[src/rtl/atm_keypad_session.sv]
// ATM customer-session front end: card insert, PIN entry with retry/lockout,
// operation menu, amount entry, inactivity timeout and request handshake.
module atm_keypad_session #(
  parameter int MAX_ATTEMPTS   = 3,
  parameter int TIMEOUT_CYCLES = 1000
) (
  input  logic        clk,
  input  logic        rst,
  input  logic        card_in,
  input  logic [3:0]  card_acc,
  input  logic        key_valid,
  input  logic [3:0]  key_code,
  input  logic        auth_done,
  input  logic        auth_ok,
  input  logic        req_ready,
  output logic [3:0]  acc_num,
  output logic [15:0] pin,
  output logic        pin_valid,
  output logic [2:0]  operation,
  output logic [15:0] amount,
  output logic        req_valid,
  output logic        locked,
  output logic [2:0]  attempts_left,
  output logic [2:0]  state
);

  localparam int          TW     = (TIMEOUT_CYCLES > 1) ? $clog2(TIMEOUT_CYCLES) : 1;
  localparam logic [TW-1:0] TLAST = TW'(TIMEOUT_CYCLES - 1);
  localparam logic [2:0]  MAX_A  = 3'(MAX_ATTEMPTS);

  localparam logic [3:0] K_CLEAR  = 4'd10;
  localparam logic [3:0] K_ENTER  = 4'd11;
  localparam logic [3:0] K_CANCEL = 4'd12;

  typedef enum logic [2:0] {
    S_IDLE    = 3'd0,
    S_PIN     = 3'd1,
    S_VERIFY  = 3'd2,
    S_MENU    = 3'd3,
    S_AMOUNT  = 3'd4,
    S_ISSUE   = 3'd5,
    S_LOCKOUT = 3'd6
  } state_t;

  state_t        r_state,     w_state_n;
  logic          r_card_d;
  logic [3:0]    r_acc,       w_acc_n;
  logic [15:0]   r_pin,       w_pin_n;
  logic [2:0]    r_cnt,       w_cnt_n;
  logic          r_pin_valid, w_pin_valid_n;
  logic [2:0]    r_op,        w_op_n;
  logic [15:0]   r_amt,       w_amt_n;
  logic          r_locked,    w_locked_n;
  logic [2:0]    r_att,       w_att_n;
  logic          r_new_pin,   w_new_pin_n;
  logic [TW-1:0] r_timer,     w_timer_n;

  logic        w_rise, w_fall, w_is_digit, w_timed, w_abort;
  logic [19:0] w_amt_calc;

  assign w_rise     = card_in & ~r_card_d;
  assign w_fall     = ~card_in & r_card_d;
  assign w_is_digit = key_valid && (key_code <= 4'd9);
  assign w_timed    = (r_state == S_PIN) || (r_state == S_MENU) || (r_state == S_AMOUNT);
  assign w_amt_calc = {4'd0, r_amt} * 20'd10 + {16'd0, key_code};

  // NOTE: every signal assigned here gets a default first, so no path through
  // the case statement can leave one unassigned and infer a latch.
  always_comb begin
    w_state_n     = r_state;
    w_acc_n       = r_acc;
    w_pin_n       = r_pin;
    w_cnt_n       = r_cnt;
    w_pin_valid_n = 1'b0;
    w_op_n        = r_op;
    w_amt_n       = r_amt;
    w_locked_n    = r_locked;
    w_att_n       = r_att;
    w_new_pin_n   = r_new_pin;
    w_abort       = 1'b0;

    case (r_state)
      S_IDLE: begin
        if (w_rise && (card_acc <= 4'd9)) begin
          w_acc_n   = card_acc;
          w_pin_n   = '0;
          w_cnt_n   = '0;
          w_state_n = S_PIN;
        end
      end
      S_PIN: begin
        if (w_is_digit) begin
          if (r_cnt < 3'd4) begin
            w_pin_n = {r_pin[11:0], key_code};
            w_cnt_n = r_cnt + 3'd1;
          end
        end else if (key_valid && key_code == K_CLEAR) begin
          w_pin_n = '0;
          w_cnt_n = '0;
        end else if (key_valid && key_code == K_ENTER) begin
          if (r_cnt == 3'd4) begin
            if (r_new_pin) begin
              w_state_n = S_ISSUE;
            end else begin
              w_pin_valid_n = 1'b1;
              w_state_n     = S_VERIFY;
            end
          end
        end else if (key_valid && key_code == K_CANCEL) begin
          w_abort = 1'b1;
        end
      end
      S_VERIFY: begin
        if (auth_done) begin
          if (auth_ok) begin
            w_att_n   = MAX_A;
            w_state_n = S_MENU;
          end else if (r_att <= 3'd1) begin
            w_att_n    = '0;
            w_locked_n = 1'b1;
            w_state_n  = S_LOCKOUT;
          end else begin
            w_att_n   = r_att - 3'd1;
            w_pin_n   = '0;
            w_cnt_n   = '0;
            w_state_n = S_PIN;
          end
        end
      end
      S_MENU: begin
        if (w_is_digit) begin
          case (key_code)
            4'd1: begin
              w_op_n    = 3'd1;
              w_amt_n   = '0;
              w_state_n = S_ISSUE;
            end
            4'd2, 4'd3: begin
              w_op_n    = key_code[2:0];
              w_amt_n   = '0;
              w_state_n = S_AMOUNT;
            end
            4'd4: begin
              // Change PIN reuses PIN entry; the flag diverts ENTER to ISSUE.
              w_op_n      = 3'd4;
              w_pin_n     = '0;
              w_cnt_n     = '0;
              w_new_pin_n = 1'b1;
              w_state_n   = S_PIN;
            end
            4'd5:    w_abort = 1'b1;
            default: ;
          endcase
        end else if (key_valid && key_code == K_CANCEL) begin
          w_abort = 1'b1;
        end
      end
      S_AMOUNT: begin
        if (w_is_digit) begin
          w_amt_n = (w_amt_calc > 20'd9999) ? 16'd9999 : w_amt_calc[15:0];
        end else if (key_valid && key_code == K_CLEAR) begin
          w_amt_n = '0;
        end else if (key_valid && key_code == K_ENTER) begin
          if (r_amt != 16'd0) w_state_n = S_ISSUE;
        end else if (key_valid && key_code == K_CANCEL) begin
          w_abort = 1'b1;
        end
      end
      S_ISSUE: begin
        if (req_ready) begin
          w_new_pin_n = 1'b0;
          w_state_n   = S_MENU;
        end
      end
      S_LOCKOUT: begin
        if (w_fall) begin
          w_locked_n = 1'b0;
          w_att_n    = MAX_A;
          w_state_n  = S_IDLE;
        end
      end
      default: w_state_n = S_IDLE;
    endcase

    if (w_timed && !key_valid && (r_timer == TLAST)) w_abort = 1'b1;
    if (w_fall && (r_state != S_LOCKOUT))            w_abort = 1'b1;

    // Card removal outranks every other event, including a same-cycle key or verdict.
    if (w_abort) begin
      w_pin_n       = '0;
      w_cnt_n       = '0;
      w_amt_n       = '0;
      w_op_n        = '0;
      w_att_n       = MAX_A;
      w_locked_n    = 1'b0;
      w_new_pin_n   = 1'b0;
      w_pin_valid_n = 1'b0;
      w_state_n     = S_IDLE;
    end

    w_timer_n = (w_timed && !key_valid && (w_state_n == r_state)) ? r_timer + TW'(1) : '0;
  end

  // NOTE: state registers use non-blocking assignments so every flop samples
  // the pre-edge values, independent of statement order.
  always_ff @(posedge clk) begin
    if (rst) begin
      r_state     <= S_IDLE;
      r_card_d    <= 1'b0;
      r_acc       <= '0;
      r_pin       <= '0;
      r_cnt       <= '0;
      r_pin_valid <= 1'b0;
      r_op        <= '0;
      r_amt       <= '0;
      r_locked    <= 1'b0;
      r_att       <= MAX_A;
      r_new_pin   <= 1'b0;
      r_timer     <= '0;
    end else begin
      r_state     <= w_state_n;
      r_card_d    <= card_in;
      r_acc       <= w_acc_n;
      r_pin       <= w_pin_n;
      r_cnt       <= w_cnt_n;
      r_pin_valid <= w_pin_valid_n;
      r_op        <= w_op_n;
      r_amt       <= w_amt_n;
      r_locked    <= w_locked_n;
      r_att       <= w_att_n;
      r_new_pin   <= w_new_pin_n;
      r_timer     <= w_timer_n;
    end
  end

  assign acc_num       = r_acc;
  assign pin           = r_pin;
  assign pin_valid     = r_pin_valid;
  assign operation     = r_op;
  assign amount        = r_amt;
  assign req_valid     = (r_state == S_ISSUE) && !w_fall;
  assign locked        = r_locked;
  assign attempts_left = r_att;
  assign state         = r_state;

endmodule

[config.mk]
export PLATFORM = ihp-sg13g2
export DESIGN_NAME = atm_keypad_session
export DESIGN_NICKNAME = d
export VERILOG_FILES = /design/src/rtl/atm_keypad_session.sv
export SDC_FILE = /design/constraint.sdc
export NUM_CORES = 1
export LEC_CHECK = 0
export ABC_AREA = 1
export CAP_MARGIN = 25
export CORE_MARGIN = 25
export CORE_UTILIZATION = 55
export CTS_CLUSTER_SIZE = 8
export DETAILED_ROUTE_END_ITERATION = 8
export DONT_BUFFER_PORTS = 1
export GPL_TIMING_DRIVEN = 0
export HOLD_SLACK_MARGIN = 0.02
export PLACE_DENSITY = 0.83
export REMOVE_ABC_BUFFERS = 1
export SLEW_MARGIN = 30
export SYNTH_ARGS = -nofsm -noshare
export SYNTH_HDL_FRONTEND = slang
export SYNTH_SLANG_ARGS = --single-unit
export TNS_END_PERCENT = 20
[constraint.sdc]
create_clock -name clk -period 6.1 [get_ports clk]
set_clock_uncertainty 0.05 [all_clocks]
set_input_delay 0.61 -clock clk [delete_from_list [all_inputs] [get_ports clk]]
set_output_delay 0.61 -clock clk [all_outputs]
set_load 0.005 [all_outputs]
==> impl_metrics.tcl, run 1 <==
set metrics [dict create \
    cts_tree "built" \
    clk_path_buf_depth 2 \
    core_sq_um 13010 \
    cp.arrival_ns 2.66 \
    setup_viol 0 \
    fin_ws_ns 3.595 \
    min_path_type "register to register" \
    r2r_cells 18 \
    remaining_drc_errors 0 \
    dp_slack_ns 3.353 \
    crit_required_ns 6.26 \
    taps 0 \
    drt_iter0_drc 201 \
    ys_seq_area_share_pct 40.05 \
    first_global_vias 3578 \
    drt-wirelength-per-cell_um 22.10 \
    cts_resized 0 \
    root_buffer "buf_4" \
    fin_nets 635 \
    relSlewSlack_pct 87.46 \
    ant_nets 0 \
    tightestPinTransition_ns 0.3143 \
    synth_top_flop_cell "dfrbpq_1" \
    die_w_um 165.5 \
    synth_warnings 1 \
    cts.reportedPaths.clkPinSlew_ns 0.03 \
    peakVddDrop_mv 1.562 \
    endpoint_kind "register" \
    drv_fanout 1 \
    leakagePower_nw 346.1 \
    areaGrowthSynthToFinish_pct 8.405 \
    dpl.hpwl_mm 11.13 \
    numCtsBuffers 17 \
    portBuffers 0 \
    pwr_density_cell_nw_per_um2 110.3 \
    cts_setup_buffers 0 \
    gp_congestion 0.5088 \
    fin_setup_tns_ns 0 \
    layout-drive-gt1-share_pct 7.717 \
    fmax_ghz 0.3992 \
    maxSlewViolCount 0 \
    synthCells 548 \
    grt_max_degree 17 \
    pin_count 63 \
    hold_depth 1 \
    vias 3606 \
    clk_latency_ns 0.33 \
    path_max_fanout 8 \
    viasPerCell 5.797 \
    die_y_um 165.5 \
    grt_overflow 0 \
    ys_types 30 \
    violations "fanout limit" \
    dr.pass1.iters 4 \
    whs_ns 0.2334 \
    syn_area_per_cell_sq_um 13.39 \
    hold_viol_final 0 \
    post-route-period-util_pct 41.06 \
    ys_ff_latch 60 \
    start_util_pct 56.42 \
    h-tree-depth 4 \
    n_antenna_cell 0 \
    wl_mm 13.75 \
    holdBufCountCts 0 \
    rsz0062_at_grt "no" \
    clock_sinks 60 \
    n_fill_cell 706 \
    die_area_sq_um 27400 \
    fin_crit_ns 2.505 \
    crit_type "register to register" \
    mappedNetlistArea_sq_um 7339 \
    critical_path.startpoint_type "register" \
    status "finished with violations" \
    rows 30 \
    grt_pass1_wl_mm 22.16 \
    grtUsageTotal_pct 7.099 \
    antenna_found_initial 0 \
    max_cap_violations 0 \
]
==> layout by cell type (no fill, tap or decap), types with 17 or more instances in the layout <==
| cell type | synthesis | layout |
|---|---|---|
| a21oi_1 | 35 | 35 |
| buf_1 | 14 | 19 |
| dfrbpq_1 | 60 | 60 |
| inv_1 | 62 | 66 |
| nand2_1 | 97 | 97 |
| nand2_2 | 17 | 17 |
| nand3_1 | 28 | 28 |
| nor2_1 | 68 | 68 |
| nor3_1 | 19 | 19 |
| o21ai_1 | 23 | 23 |
| tiehi | 1 | 60 |
| xnor2_1 | 24 | 24 |
==> worst max-delay path, stage by stage, from the launching register on <==
cell	delay, ns
dfrbpq_1	0.28
xor2_1	0.19
nand2_2	0.09
o21ai_1	0.15
xor2_1	0.18
nand3_1	0.16
nor2_2	0.11
nand2_2	0.09
nor2_2	0.09
inv_2	0.04
nor2_2	0.08
xnor2_1	0.11
nor2_1	0.11
nand2_2	0.07
nand2_2	0.04
buf_1	0.16
and2_1	0.23
nand2_2	0.09
a21oi_2	0.07
==> path summary, 6_finish.rpt <==
kind	start	to	slack (ns)
min	r_timer[0]	r_timer[0]	0.23
max reg2reg	amount[1]	amount[12]	3.60
max	amount[1]	amount[12]	3.60
min reg2reg	r_timer[0]	r_timer[0]	0.23
==> report_power, final <==
part           switching [mW]  internal, mW
Combinational          0.0212       0.00704
Sequential            0.00171         0.534
Clock                   0.114         0.199
Total                   0.137         0.741
==> synth_stat cells (all sizes together) (2+ instances only) <==
master  count  share of area [%]
nor2b      15                1.9
nor2       73                7.5
nand3      28                3.5
buf        26                5.0
and3        2               0.35
a21oi      41                5.5
nand4       4               0.59
o21ai      23                2.8
dfrbpq     60                 40
inv        64                4.8
xnor2      24                4.7
nand2     114                 12
xor2       16                3.2
and2        3               0.37
a221oi      4               0.79
nor4        4               0.59
nor3       19                2.3
a22oi      16                2.4
nand2b      8               0.99
==> final cells by class <==
cell class / instances / area (sq um) / area share (%)
flip-flops and latches: 60 / 2939 / 36.94
multi-input cells: 396 / 3663 / 46.04
clock inverters: 4 / 21.77 / 0.2737
clock buffers: 17 / 391.9 / 4.926
tie cells: 62 / 450.0 / 5.656
repair buffers: 19 / 137.9 / 1.733
inverters: 64 / 352.0 / 4.424
==> flip-flops by register name, summed over array words and instances, names as in the netlist <==
| register | flops |
|---|---|
| attempts_left | 3 |
| r_new_pin | 1 |
| pin | 16 |
| locked | 1 |
| r_timer | 10 |
| r_cnt | 3 |
| acc_num | 4 |
| state | 3 |
| r_card_d | 1 |
| amount | 14 |
| operation | 3 |
| pin_valid | 1 |
==> metrics by stage <==
step | power, mW | cell area, sq um | utilization, % | cells
2_1_floorplan | 0.5598 | 7405 | - | 582
3_3_place_gp | 0.5646 | 7405 | 56.92 | 582
3_5_place_dp | 0.5685 | 7542 | 57.98 | 601
4_1_cts | 0.8809 | 7956 | 61.16 | 622
5_1_grt | 0.9042 | 7956 | 61.16 | 622
6_report | 0.8778 | 7956 | 61.16 | 622
==> cells by family (layout without fill, tap and decap cells) <==
kind of cell | Yosys count | after routing | share of synthesized area, %
buffers and inverters | 90 | 104 | 9.840
and+or+nand+nor | 272 | 272 | 30.48
DFF | 60 | 60 | 40.05
other | 2 | 62 | 0.1978
xor gates and xnor gates | 40 | 40 | 7.912
AOI/OAI and AO/OA | 84 | 84 | 11.51
==> metal layers <==
metal	vias to the layer above	global-route usage, %	wire [um]
Metal4	0	0.2192	572
Metal2	1609	18.73	7586
Metal5	-	0	0
Metal3	110	10.44	5590
Metal1	1887	-	-
(Power assumes the default switching activity.)
==> run 2, diff against run 1 <==
- ABC_AREA: 1 -> 0
- PLACE_DENSITY: 0.83 -> 0.86
- clock period: 6.1 -> 2.2 ns (I/O delays scaled with it)
==> run 2 against run 1 <==
Effect of this change:
- the run still ends with fanout limit unresolved
- combinational power grew to 4.1 times the previous value
- sequential power grew to 2.8 times the previous value
- flip-flop and latch count is the same
- via count grew 28%
- global-route usage grew 1.3 points
- sequential share of layout area shrank 5.4 points
- register-to-register slack lost 3.5 ns
- critical path depth shrank 3
- critical path type unchanged
- largest cell class unchanged
- highest routed layer unchanged
==> impl_metrics.tcl, run 2 <==
set metrics [dict create \
    synthCells 586 \
    grt_pass1_wl_mm 28.34 \
    remaining_drc_errors 0 \
    endpoint_kind "register" \
    p_comb_share_pct 4.7 \
    cp_top_family "buffers and inverters" \
    synth_warnings 1 \
    cpMostUsedCell "buf_1" \
    ys_seq_area_share_pct 36.46 \
    rr_startpoint "amount[4]" \
    path_buf_inv 8 \
    violations "fanout limit" \
    r2r_end "amount[2]" \
    regToRegSetupSlack_ns 0.07 \
    viasPerCell 6.553 \
    cts_tree "built" \
    yosysMostFrequentCell "dfrbpq_1" \
    ys_ff_latch 60 \
    vias 4633 \
    clock_power_share_pct 35.0 \
    ant_nets 0 \
    path_max_fanout 8 \
    drt_iter0_drc 411 \
    seqPwrFrac_pct 60.3 \
    synth_common_cells "dfrbpq_1, o21ai_1, nand2_1, nor2_1, a21oi_1" \
    cp-startpoint "amount[4]" \
    relSlewSlack_pct 88.62 \
    critical_path.startpoint_type "register" \
    stdcell_area_sq_um 9317 \
    area.sequential_sq_um 2939 \
    first_global_vias 4256 \
    fin_crit_ns 2.133 \
    cpPeakStageDelay_ns 0.25 \
    p_int_mw 2.073 \
    p_sw_share_pct 15.72 \
    dpl_cell_area_sq_um 8339 \
    grtUsageTotal_pct 8.417 \
    pin_count 63 \
    portBuffers 0 \
    rows 31 \
    r2r_cells 15 \
    p_total_mw 2.460 \
    fin_util_pct 65.99 \
    root_buffer "buf_4" \
    die_w_um 171.1 \
    ys_types 35 \
    maxSlewViolCount 0 \
    hold_viol_final 0 \
    drt-wirelength-per-cell_um 25.96 \
    cp.arrival_ns 2.29 \
    post-route-period-util_pct 96.95 \
    layout_common_cells "dfrbpq_1, tiehi, o21ai_1, nand2_1, buf_1" \
    rsz0062_at_grt "yes" \
    gp_congestion 0.5126 \
    dr.pass1.iters 5 \
    cts.reportedPaths.clkPinSlew_ns 0.03 \
    h-tree-depth 4 \
    die_y_um 171.1 \
    layout-drive-gt1-share_pct 8.628 \
    crit_type "register to register" \
    leakagePower_nw 354.4 \
    cp_num_cells 15 \
    start_util_pct 57.11 \
    status "finished with violations" \
    clock_sinks 60 \
    max_cap_violations 0 \
    multi_input_area_sq_um 4474 \
    grt_max_degree 17 \
    critical_path.endpoint "amount[2]" \
    n_antenna_cell 0 \
    min_path_type "input port to register" \
    synth_top_flop_cell "dfrbpq_1" \
    clk_path_buf_depth 2 \
    peakVddDrop_mv 5.754 \
    fin_nets 720 \
    numCtsBuffers 17 \
    cp_cell_sequence "buf_4 -> buf_4 -> inv_4 -> a221oi_1 -> buf_1 -> buf_1 -> buf_1 -> a22oi_1 -> or4_1 -> nand3_1 -> nand3_1 -> buf_1 -> a21oi_2 -> buf_4 -> o21ai_1" \
    netlist_top_cells_area "dfrbpq_1, o21ai_1, a21oi_1, xnor2_1, nand2_1" \
    antenna_found_initial 0 \
    setup_viol 0 \
    clk_latency_ns 0.33 \
    fmax_ghz 0.4688 \
    yosysTopAreaCell "dfrbpq_1" \
    p_sw_uw 386.8 \
    die_area_sq_um 29270 \
    syn_area_per_cell_sq_um 13.76 \
    whs_ns 0.04671 \
    grt_overflow 0 \
    largest_register_ffs 16 \
    mappedNetlistArea_sq_um 8063 \
    drv_fanout 1 \
    netlist.area_leader.share_pct 36.46 \
    taps 0 \
    core_sq_um 14120 \
    wl_mm 18.35 \
    tightestPinTransition_ns 0.2854 \
    crit_required_ns 2.36 \
    pwr_density_cell_nw_per_um2 264.1 \
    areaGrowthSynthToFinish_pct 15.55 \
    min_from "card_acc[3]" \
    worst_path_max_delay_cell "or4_1" \
    n_fill_cell 687 \
    dpl.hpwl_mm 13.55 \
]
[run 2: repair_timing]
action                                 in CTS  in global routing
endpoints found under the hold margin      17                  1
setup endpoints to repair                  14                 22
gates resized for setup                    10                 37
pin swaps                                   8                 18
setup buffers                              11                 18
hold buffers                                9                  1
[run 2: routing by layer]
layer	vias up	track usage (%)	routed length, um
Metal1	2251	-	-
Metal2	2115	21.85	9329
Metal3	267	12.56	7671
Metal4	0	0.3571	1352
Metal5	-	0	0
[run 2: cell type report]
class / instances / area share (%)
tie: 62 / 4.830
sequential: 60 / 31.55
multi-input combinational: 448 / 48.02
timing repair buffer: 93 / 9.757
clock inverter: 4 / 0.2337
clock buffer: 17 / 4.206
inverter: 23 / 1.402
[run 2: worst min path at each step]
stage               slack, ns  cells after the start    endpoint
finish                   0.05                      2  acc_num[3]
global route             0.03                      2  acc_num[1]
CTS                      0.03                      2  acc_num[0]
detailed placement       0.23                      1    r_card_d
global placement         0.23                      1    r_card_d
floorplan                0.22                      1  r_timer[0]
[run 2: power groups by stage]
stage          Combinational, mW  Sequential, mW  Clock [mW]
6_report                   0.116            1.48       0.861
5_1_grt                    0.129            1.48       0.925
4_1_cts                    0.108            1.48       0.878
3_5_place_dp              0.0963            1.50           0
3_3_place_gp              0.0779            1.50           0
2_1_floorplan             0.0644            1.50           0
[run 2: cell families (layout without fill, tap and decap cells)]
kind of cell,after synthesis,count (layout),share of synthesized area (%)
compound gates,151,151,18.78
other cells,2,62,0.1800
simple gates,244,244,26.35
xor+xnor,47,47,8.462
flops,60,60,36.46
mux,6,6,1.350
buf+inv,76,137,8.417
[run 2: stage by stage]
step           setup slack [ns]  instances  setup TNS [ns]
2_1_floorplan          -0.02733        593         -0.1565
3_3_place_gp            -0.8975        593          -12.69
3_5_place_dp            -0.3168        647          -3.987
4_1_cts                 0.01612        688               0
5_1_grt                 -0.1046        707         -0.9168
6_report                0.06710        707               0
